File: src/rtl/rotate_sequencer.sv
// Sequencer that loads a pattern into a downstream left-rotator, then drives
// it through a counted number of rotations, keeping a shadow copy in exp_q.
module rotate_sequencer #(
    parameter int DATA_WIDTH = 8,
    parameter int CNT_WIDTH  = 4
) (
    input  logic                  clk,
    input  logic                  rst,
    input  logic                  start,
    input  logic [DATA_WIDTH-1:0] pattern,
    input  logic [CNT_WIDTH-1:0]  count,
    input  logic                  abort,
    output logic [DATA_WIDTH-1:0] data,
    output logic                  r_l,
    output logic                  ready,
    output logic                  done,
    output logic [DATA_WIDTH-1:0] exp_q
);

    typedef enum logic [1:0] {
        IDLE,
        LOAD,
        ROTATE,
        DONE
    } state_t;

    state_t                state;
    state_t                state_nxt;
    logic [CNT_WIDTH-1:0]  remaining;
    logic [DATA_WIDTH-1:0] pat_l;
    logic [CNT_WIDTH-1:0]  cnt_l;

    always_ff @(posedge clk or negedge rst) begin
        if (!rst) begin
            state     <= IDLE;
            exp_q     <= '0;
            remaining <= '0;
            pat_l     <= '0;
            cnt_l     <= '0;
        end else begin
            state <= state_nxt;
            case (state)
                IDLE: begin
                    if (start) begin
                        pat_l <= pattern;
                        cnt_l <= count;
                    end
                end
                LOAD: begin
                    exp_q     <= pat_l;
                    remaining <= cnt_l;
                end
                ROTATE: begin
                    exp_q     <= {exp_q[DATA_WIDTH-2:0], exp_q[DATA_WIDTH-1]};
                    remaining <= remaining - 1'b1;
                end
                default: ;
            endcase
        end
    end

    always_comb begin
        state_nxt = state;
        case (state)
            IDLE:    if (start) state_nxt = LOAD;
            LOAD:    state_nxt = (abort || cnt_l == '0) ? DONE : ROTATE;
            // the rotation on the exiting edge still happens in the register block
            ROTATE:  if (abort || remaining == CNT_WIDTH'(1)) state_nxt = DONE;
            DONE:    state_nxt = IDLE;
            default: state_nxt = IDLE;
        endcase
    end

    always_comb begin
        r_l   = 1'b0;
        ready = 1'b0;
        done  = 1'b0;
        data  = exp_q;
        case (state)
            IDLE:    ready = 1'b1;
            LOAD:    data  = pat_l;
            ROTATE:  r_l   = 1'b1;
            DONE:    done  = 1'b1;
            default: ;
        endcase
    end

endmodule

File: config.mk
export PLATFORM = asap7
export DESIGN_NAME = rotate_sequencer
export DESIGN_NICKNAME = d
export VERILOG_FILES = /design/src/rtl/rotate_sequencer.sv
export SDC_FILE = /design/constraint.sdc
export NUM_CORES = 1
export LEC_CHECK = 0
export BUFFER_PORTS_ARGS = -buffer_cell BUFx2_ASAP7_75t_R
export CAP_MARGIN = 40
export CORE_UTILIZATION = 57
export CORNER = WC
export CTS_BUF_LIST = BUFx4_ASAP7_75t_R BUFx8_ASAP7_75t_R
export DETAILED_ROUTE_END_ITERATION = 8
export HOLD_SLACK_MARGIN = 10.0
export PLACE_DENSITY = 0.83
export SYNTH_ARGS = -nofsm -noshare
export SYNTH_HDL_FRONTEND = slang
export SYNTH_SLANG_ARGS = --single-unit
File: constraint.sdc
# times in ps, capacitances in fF
create_clock -name clk -period 322 [get_ports clk]
set_input_delay 32.2 -clock clk [delete_from_list [all_inputs] [get_ports clk]]
set_output_delay 32.2 -clock clk [all_outputs]
set_load 2 [all_outputs]
Word level (Yosys, flattened, before mapping)
Cells that the tools add are included.
Storage, ports and cells
  bits in registers: 26
  bits in latches: 0
  memory bits (writable): 0
  memory bits (read-only): 0
  input port bits: 16
  output and inout port bits: 19
  word-level logic and storage cells: 29
  memories: 0
Operators by class
  $add $sub $neg: 1
  $mul: 0
  div/mod/pow operators: 0
  $lt $le $gt $ge: 0
  equal/unequal tests: 6
  shift operators: 0
  muxes and demuxes: 10
  bitwise gates (word level): 0
  reduce and logical (&&, ||, !) cells: 7
Operators by type and width (number)
  $pmux 8 s2: 1
  $mux 8: 1
  $pmux 2 s4: 1
  $pmux 4 s2: 1
  $eq 2x2->1 const B: 2
  $eq 4x1->1 const B: 1
  $logic_not 4->1: 1
  $mux 1: 4
  $mux 2: 2
  $ne 2x2->1 const B: 2
  $reduce_and 2->1: 2
  $sub 4x1->4 const B: 1
  $eq 2x1->1 const B: 1
  $logic_not 2->1: 1
  $logic_or 1x1->1: 2
  $reduce_bool 2->1: 1

Logic depth before layout (Yosys ltp)
Gate-level depths: netlist of the first run.
  depth in word-level cells: 4
  gate-level depth with buffers: 6
  depth with buffers taken out: 3

Least setup slack after synthesis of the first run
No wires, ideal clock.
  path type: reg2out
  start: reg state[1]
  end: out data[6]
  arrival: 276.9 ps
  required time: 289.8 ps
  slack: 12.9 ps
  stages on the path, launching flop included: 6
  path buffers: 3
  cell sequence: DFFASRHQNx1 -> BUFx6f -> BUFx12f -> BUFx3 -> AO21x1 -> OA21x2
On the way
  longest elaborated chain between the ends: 2
RTL lines
  from (decl): RTL line 27  | state_t state;
  from (signal assigned): RTL line 41  | state <= state_nxt;
  $eq 2x1->1: RTL line 79  | case (state)
  $mux 8: RTL line 79
  to (decl): RTL line 13  | output logic [DATA_WIDTH-1:0] data,
No other way between the ends.

Worst setup path after layout of the first run
  start: reg state[0]
  end: out data[7]
The elaborated chain is that of the path after synthesis.

==> metrics.md, run 1 <==
| Metric | Value |
|---|---|
| CTS Buf Count | `3` |
| Synth area leaders | `DFFASRHQNx1 43%, OA211x2 9.1%, NOR2x1 7.2%` |
| Area after DPL | `27.6 um^2` |
| Power Total | `0.623 mW` |
| DIE WIDTH | `8.38 um` |
| Synth top cells by count | `26 x DFFASRHQNx1, 19 x NOR2x1, 18 x OA211x2` |
| Die H | `8.38 um` |
| Core ar. | `39.2 um^2` |
| DRT Pass-1 Iters | `4` |
| Clk root buf | `BUFx4` |
| HP Class | `input pin to flop` |
| CP arrival | `360 ps` |
| CP max FO | `6` |
| Cell count after synthesis | `162` |
| Post-placement cell count | `264` |
| Clk_skew | `3.83 ps` |
| Synthesis-to-layout area growth | `34.5%` |
| Post-detail-place hpwl | `311 um` |
| Status | `finished with violations` |
| Initial DRC Count | `46` |
| Antenna-violating nets left | `0` |
| Gr ovfl total | `0` |
| WL M3 | `233 um` |
| Ys Warns | `1` |
| Cell area after layout | `31.2 um^2` |
| FMAX | `2550 MHz` |
| Multi-input gate area | `10.9 um^2` |
| Vias in the first global route | `1643` |
| Most instantiated library cell after synthesis | `DFFASRHQNx1` |
| Post-Synthesis Cell Area | `23.2 um^2` |
| Worst-Skew Late Latency | `77 ps` |
| Xor and xnor area share after synthesis | `1.38%` |
| Critical Path RT | `290 ps` |
| Critical Path Sink Type | `output pin` |
| WS Path Type | `flop to output pin` |
| Row cnt | `23` |
| CTS Sinks | `26` |
| Top-area cell type share of the netlist area | `42.5%` |
| DP Worst Slack | `4.80 ps` |
| M3 Track Usage GR | `15.5%` |
| Ys flop type | `DFFASRHQNx1` |
| Largest family of logic cells by synthesized area | `compound AO/OA/AOI/OAI gates` |
| Final period utilization | `122%` |
| #FFs+latches synth | `26` |
| WL final | `467 um` |
| Routed len/inst | `1.54 um` |
| Share of async-settable or async-resettable flops after synthesis | `100%` |
| Max-cap viol count | `0` |
| Post-DR vias/cell | `6.16` |
| Relative slew slack | `45.6%` |
| Sequential element share of the synthesized area | `42.5%` |
| Worst-Margin Slew | `174 ps` |
| Fin util | `79.5%` |
| Top Usage Layer GRT | `M2` |
| Final setup violation count | `16` |
| CP Launch Type | `flop` |
| GRT M2 Usage | `18.1%` |
| Port Buf Inserts | `34` |
| Sum of buffers and inverters on the critical path | `3` |
| Cell accounting for the most synthesized area | `DFFASRHQNx1` |
| Final worst path period need | `392 ps` |
| DR WL M4 | `48 um` |
| Post-synthesis simple-gate area fraction | `20.5%` |
| Most numerous cell on the critical path | `BUFx3` |
| Io pins | `35` |
| M4 GRT Util | `2.18%` |
| Global-route wire length before repair | `701 um` |
| Clk slew on worst S/H paths | `40 ps` |
| Unique cell type count in the Yosys netlist | `26` |
| CTS tree | `built` |
| FF/Latch Area | `9.86 um^2` |
| H-tree depth | `1` |
| RSZ-0062 raised after global routing | `true` |
| GRT Total Usage | `7.85%` |
| Fraction of layout cells with a size suffix above 1 | `50.2%` |
| Largest net degree at the start of global routing | `27` |
| Gp weighted congestion | `0.499` |
| Maximum VDD drop | `0.00748 V` |
| DRC | `0` |
| Final setup margin | `-70.4 ps` |
| P per Cell Area | `20000 nW/um^2` |
| Final Hold Vio Count | `0` |
| Initial Utilization | `59.0%` |
| Synthesized area per cell | `0.143 um^2` |
| Final net count | `275` |
| Leak | `298 nW` |
| WL M2 | `167 um` |
| Final Non-Filler Cells | `303` |
| Crit-path max cell delay | `121 ps` |
| Die footprint | `70.1 um^2` |
| Filler Cells Inserted | `160` |
| Antenna cells | `0` |
| Compound-Gate Fraction of Synth Area | `25.0%` |
| Failing checks | `setup timing` |
| Crit path max-delay family | `flip-flops` |
| Max Buffers Root-to-Sink | `2` |
| Via count | `1867` |
| Critical-path top delay cell | `DFFASRHQNx1` |
| Slew Viols, Final | `0` |
| Adder-Cell Fraction of Synth Area | `0%` |
| Critical path, cell by cell | `INVx3 -> BUFx3 -> NAND2x2 -> OA21x2 -> BUFx3` |
==> registers in the layout, indices dropped and copies added (netlist names) <==
name	flops
remaining	4
cnt_l	4
exp_q	8
state	2
pat_l	8
==> kinds of logic (layout without fill, tap and decap cells) <==
family / count (synthesis) / in the layout
and+or+nand+nor: 53 / 54
DFF: 26 / 26
xor gates and xnor gates: 2 / 2
AOI/OAI and AO/OA: 51 / 51
buffers and inverters: 29 / 98
other: 1 / 26
==> final timing paths <==
check,startpoint,endpoint,slack [ps],depth (start not counted)
max reg2reg,state[1],exp_q[3],-14,6
min in group asynchronous,rst,exp_q[5],23,3
max,state[0],data[7],-70,5
min reg2reg,pat_l[7],pat_l[7],115,2
min,pattern[7],pat_l[7],12,3
max in group asynchronous,rst,state[1],258,3
==> area by class of cell <==
cell class,instances,area share [%]
multi-input combinational,107,35.1
tie,26,3.65
sequential,26,31.6
timing repair buffer,79,21.9
inverter,16,2.39
tap,46,4.30
clock buffer,3,0.982
==> layer usage <==
layer / part of all wire (%) / vias up
M7: 0 / -
M6: 0 / 0
M5: 3.6 / 0
M4: 10 / 21
M3: 50 / 127
M2: 36 / 1004
M1: - / 715
==> where the power goes <==
group          internal [mW]  total [mW]  switching, mW
Combinational          0.234       0.411          0.177
Clock                 0.0133      0.0347         0.0214
Sequential             0.135       0.177         0.0424
Total                  0.382       0.623          0.241
==> layout by cell type, fill, tap and decap left out, drive strengths merged, types with 2 or more instances in the layout <==
| cell type | n |
|---|---|
| AOI21 | 6 |
| OR2 | 7 |
| INV | 16 |
| XOR2 | 2 |
| BUF | 82 |
| OA21 | 3 |
| AND2 | 3 |
| AND4 | 2 |
| OR3 | 4 |
| TIEHI | 26 |
| NOR2 | 19 |
| AND3 | 8 |
| AO21 | 20 |
| DFFASRHQN | 26 |
| AO31 | 2 |
| OA211 | 18 |
| NAND2 | 10 |
==> worst register-to-register path, delay by kind of cell, from the launching register on <==
kind                   cells  stage delay [ps]
AND/OR/NAND/NOR            2               53
flip-flops                 1              106
buffers and inverters      3               98
AO/OA/AOI/OAI              1               54
==> metrics by stage <==
| stage | TNS, ps | hold slack, ps |
|---|---|---|
| final | -786 | 11.6 |
| after detailed placement | 0 | 69.2 |
| after floorplan | 0 | 3.95 |
| after CTS | -714 | 10.9 |
| after global placement | 0 | 68.7 |
| after global routing | -898 | 10.2 |
==> repair_timing <==
action	4_1_cts	5_1_grt
gates resized for setup	11	12
hold buffers	18	1
setup buffers	5	8
gates cloned	1	3
setup endpoints to repair	11	19
pin swaps	2	7
hold endpoints to repair	38	1
No activity file was read; power rests on OpenSTA's default activity.
==> run 2: changes to the inputs <==
--- a/config.mk
+++ b/config.mk
@@ -6,13 +6,14 @@
 export NUM_CORES = 1
 export LEC_CHECK = 0
 export BUFFER_PORTS_ARGS = -buffer_cell BUFx2_ASAP7_75t_R
-export CAP_MARGIN = 40
+export CAP_MARGIN = 20
 export CORE_UTILIZATION = 57
 export CORNER = WC
 export CTS_BUF_LIST = BUFx4_ASAP7_75t_R BUFx8_ASAP7_75t_R
 export DETAILED_ROUTE_END_ITERATION = 8
 export HOLD_SLACK_MARGIN = 10.0
 export PLACE_DENSITY = 0.83
+export SETUP_SLACK_MARGIN = 20.0
 export SYNTH_ARGS = -nofsm -noshare
 export SYNTH_HDL_FRONTEND = slang
 export SYNTH_SLANG_ARGS = --single-unit
==> metrics.md, run 2 (synthesized netlist as in run 1, its figures left out) <==
| Metric | Value |
|---|---|
| Clk root buf | `BUFx4` |
| P per Cell Area | `21200 nW/um^2 (+6.2%)` |
| DR WL M4 | `112 um (+130%)` |
| RSZ-0062 raised after global routing | `true` |
| DRC | `0 (unchanged)` |
| Switching part of the total power | `39.9% (+1.2 points)` |
| WL M3 | `358 um (+54%)` |
| Slew Viols, Final | `0 (unchanged)` |
| FMAX | `2470 MHz (-3.0%)` |
| Biggest regs | `exp_q x8, pat_l x8` |
| Final setup violation count | `35 (+19)` |
| Antenna cells | `0 (unchanged)` |
| Critical Path Sink Type | `output pin` |
| Status | `finished with violations` |
| Clk_skew | `4.84 ps (+1.01 ps)` |
| Max Buffers Root-to-Sink | `2 (unchanged)` |
| Final period utilization | `126% (+3.8 points)` |
| Port Buf Inserts | `34 (unchanged)` |
| Gate power share | `70.1% (+4.1 points)` |
| Register share of total power | `25.0% (-3.4 points)` |
| Gr ovfl total | `0 (unchanged)` |
| Antenna-violating nets left | `0 (unchanged)` |
| Final setup margin | `-82.6 ps (-12.1 ps)` |
| Via count | `2256 (+21%)` |
| Synthesis-to-layout area growth | `51.9%` |
| Clock share of power | `4.8% (-0.8 points)` |
| Leak | `382 nW (+28%)` |
| Critical Path RT | `290 ps (about the same)` |
| Setup TNS | `-1439 ps (-653 ps)` |
| Fin util | `89.7% (+10 points)` |
| CTS Buf Count | `3 (unchanged)` |
| Final worst path period need | `405 ps (+12.1 ps)` |
| CTS tree | `built` |
| Largest net degree at the start of global routing | `27 (unchanged)` |
| Post-detail-place hpwl | `329 um (+5.9%)` |
| Power Total | `0.747 mW (+20%)` |
| Initial DRC Count | `46 (unchanged)` |
| CP Launch Type | `flop` |
| Io pins | `35 (unchanged)` |
| DRT Pass-1 Iters | `2 (-2)` |
| Routed len/inst | `2.28 um (+48%)` |
| HP Class | `input pin to flop` |
| H-tree depth | `1 (unchanged)` |
| WL M2 | `221 um (+32%)` |
| Vias in the first global route | `1959 (+19%)` |
| Int Power | `0.449 mW (+17%)` |
| DP Worst Slack | `6.70 ps (+1.91 ps)` |
| CP max FO | `8 (+2)` |
| Post-DR vias/cell | `6.92 (+12%)` |
| Clk slew on worst S/H paths | `43 ps (+3 ps)` |
| Worst hold stages | `3 (unchanged)` |
| Fraction of layout cells with a size suffix above 1 | `59.6% (+9.4 points)` |
| Relative slew slack | `44.8% (-0.78 points)` |
| FF/Latch Area | `9.86 um^2 (unchanged)` |
| Final Hold Vio Count | `0 (unchanged)` |
| Most frequent cells in the layout | `60 x BUFx2, 26 x DFFASRHQNx1, 26 x TIEHIx1, 25 x BUFx6f, 18 x OA211x2` |
| CP arrival | `372 ps (+12 ps)` |
| Area after DPL | `27.7 um^2 (+0.32%)` |
| CTS Sinks | `26 (unchanged)` |
| Core ar. | `39.2 um^2 (unchanged)` |
| GRT Total Usage | `11.8% (+3.9 points)` |
| Gp weighted congestion | `0.509 (+2.0%)` |
| Worst Reg-to-Reg Cells | `6 (unchanged)` |
| DIE WIDTH | `8.38 um (unchanged)` |
| WL final | `742 um (+59%)` |
| Max-cap viol count | `0 (unchanged)` |
| Initial Utilization | `59.0% (unchanged)` |
| Die H | `8.38 um (unchanged)` |
| WS Path Type | `flop to output pin` |
| Maximum VDD drop | `0.00884 V (+18%)` |
| Filler Cells Inserted | `117 (-27%)` |
| Sw Pwr | `0.298 mW (+24%)` |
| Cell area after layout | `35.2 um^2 (+13%)` |
| Row cnt | `23 (unchanged)` |
| Die footprint | `70.1 um^2 (unchanged)` |
| Worst-Skew Late Latency | `79 ps (+2 ps)` |
| Worst-Margin Slew | `176 ps (+2.50 ps)` |
| Most common cell after layout, fill and taps aside | `BUFx2` |
| Final net count | `298 (+8.4%)` |
| Global-route wire length before repair | `999 um (+43%)` |
| Failing checks | `setup timing` |
| Multi-input gate area | `11.9 um^2 (+8.5%)` |
## run 2: cell count changes in the layout (fill, tap and decap cells not counted), sizes merged
| cell | change |
|---|---|
| BUF | +23 |
## run 2: layer usage
metal | vias to the layer above | share of wire (%) | GRT usage (%)
M4 | 49 | 15 | 3.81
M2 | 1159 | 30 | 24.4
M3 | 287 | 48 | 24.1
M1 | 761 | - | -
M6 | 0 | 0 | 0
M7 | - | 0 | 0
M5 | 0 | 6.6 | 5.72
## run 2: layout make-up
class | count | area share [%]
clock buffer | 3 | 0.870
inverter | 16 | 2.20
multi-input combinational | 107 | 33.8
sequential | 26 | 28.0
tap | 46 | 3.81
tie | 26 | 3.23
timing repair buffer | 102 | 28.1
## run 2: worst max-delay path, cell delays in order (launching register included)
cell         delay (ps)
DFFASRHQNx1         117
INVx3                41
BUFx6f               37
AO21x1               31
OA21x2               38
BUFx6f               27
## run 2: repair_timing
item,in CTS,in global routing
resized for setup,67,17
endpoints found under the hold margin,38,1
hold buffers,22,1
pin swaps,16,7
gates cloned,6,1
setup endpoints to repair,33,39
setup buffers,19,10
## run 2: power groups by stage
stage	clock, mW	sequential [mW]	combinational (mW)
after CTS	0.0349	0.180	0.470
final	0.0361	0.187	0.524
after detailed placement	0	0.179	0.355
after global routing	0.0373	0.188	0.535
after floorplan	0	0.172	0.298
after global placement	0	0.177	0.348
## run 2: per-stage QoR
stage | hold slack (ps) | instances
CTS | 10.1 | 315
global route | 11.6 | 326
detailed placement | 69.2 | 266
global placement | 68.4 | 266
finish | 13.1 | 326
floorplan | 3.95 | 187
## run 2: final timing paths
kind | start | to | slack, ps
worst max-delay path | state[0] | data[6] | -83
worst min-delay path | pattern[6] | pat_l[6] | 13
worst max register to register | state[1] | pat_l[0] | -38
worst min register to register | pat_l[7] | pat_l[7] | 127
max in group asynchronous | rst | pat_l[5] | 256
min in group asynchronous | rst | exp_q[0] | 21
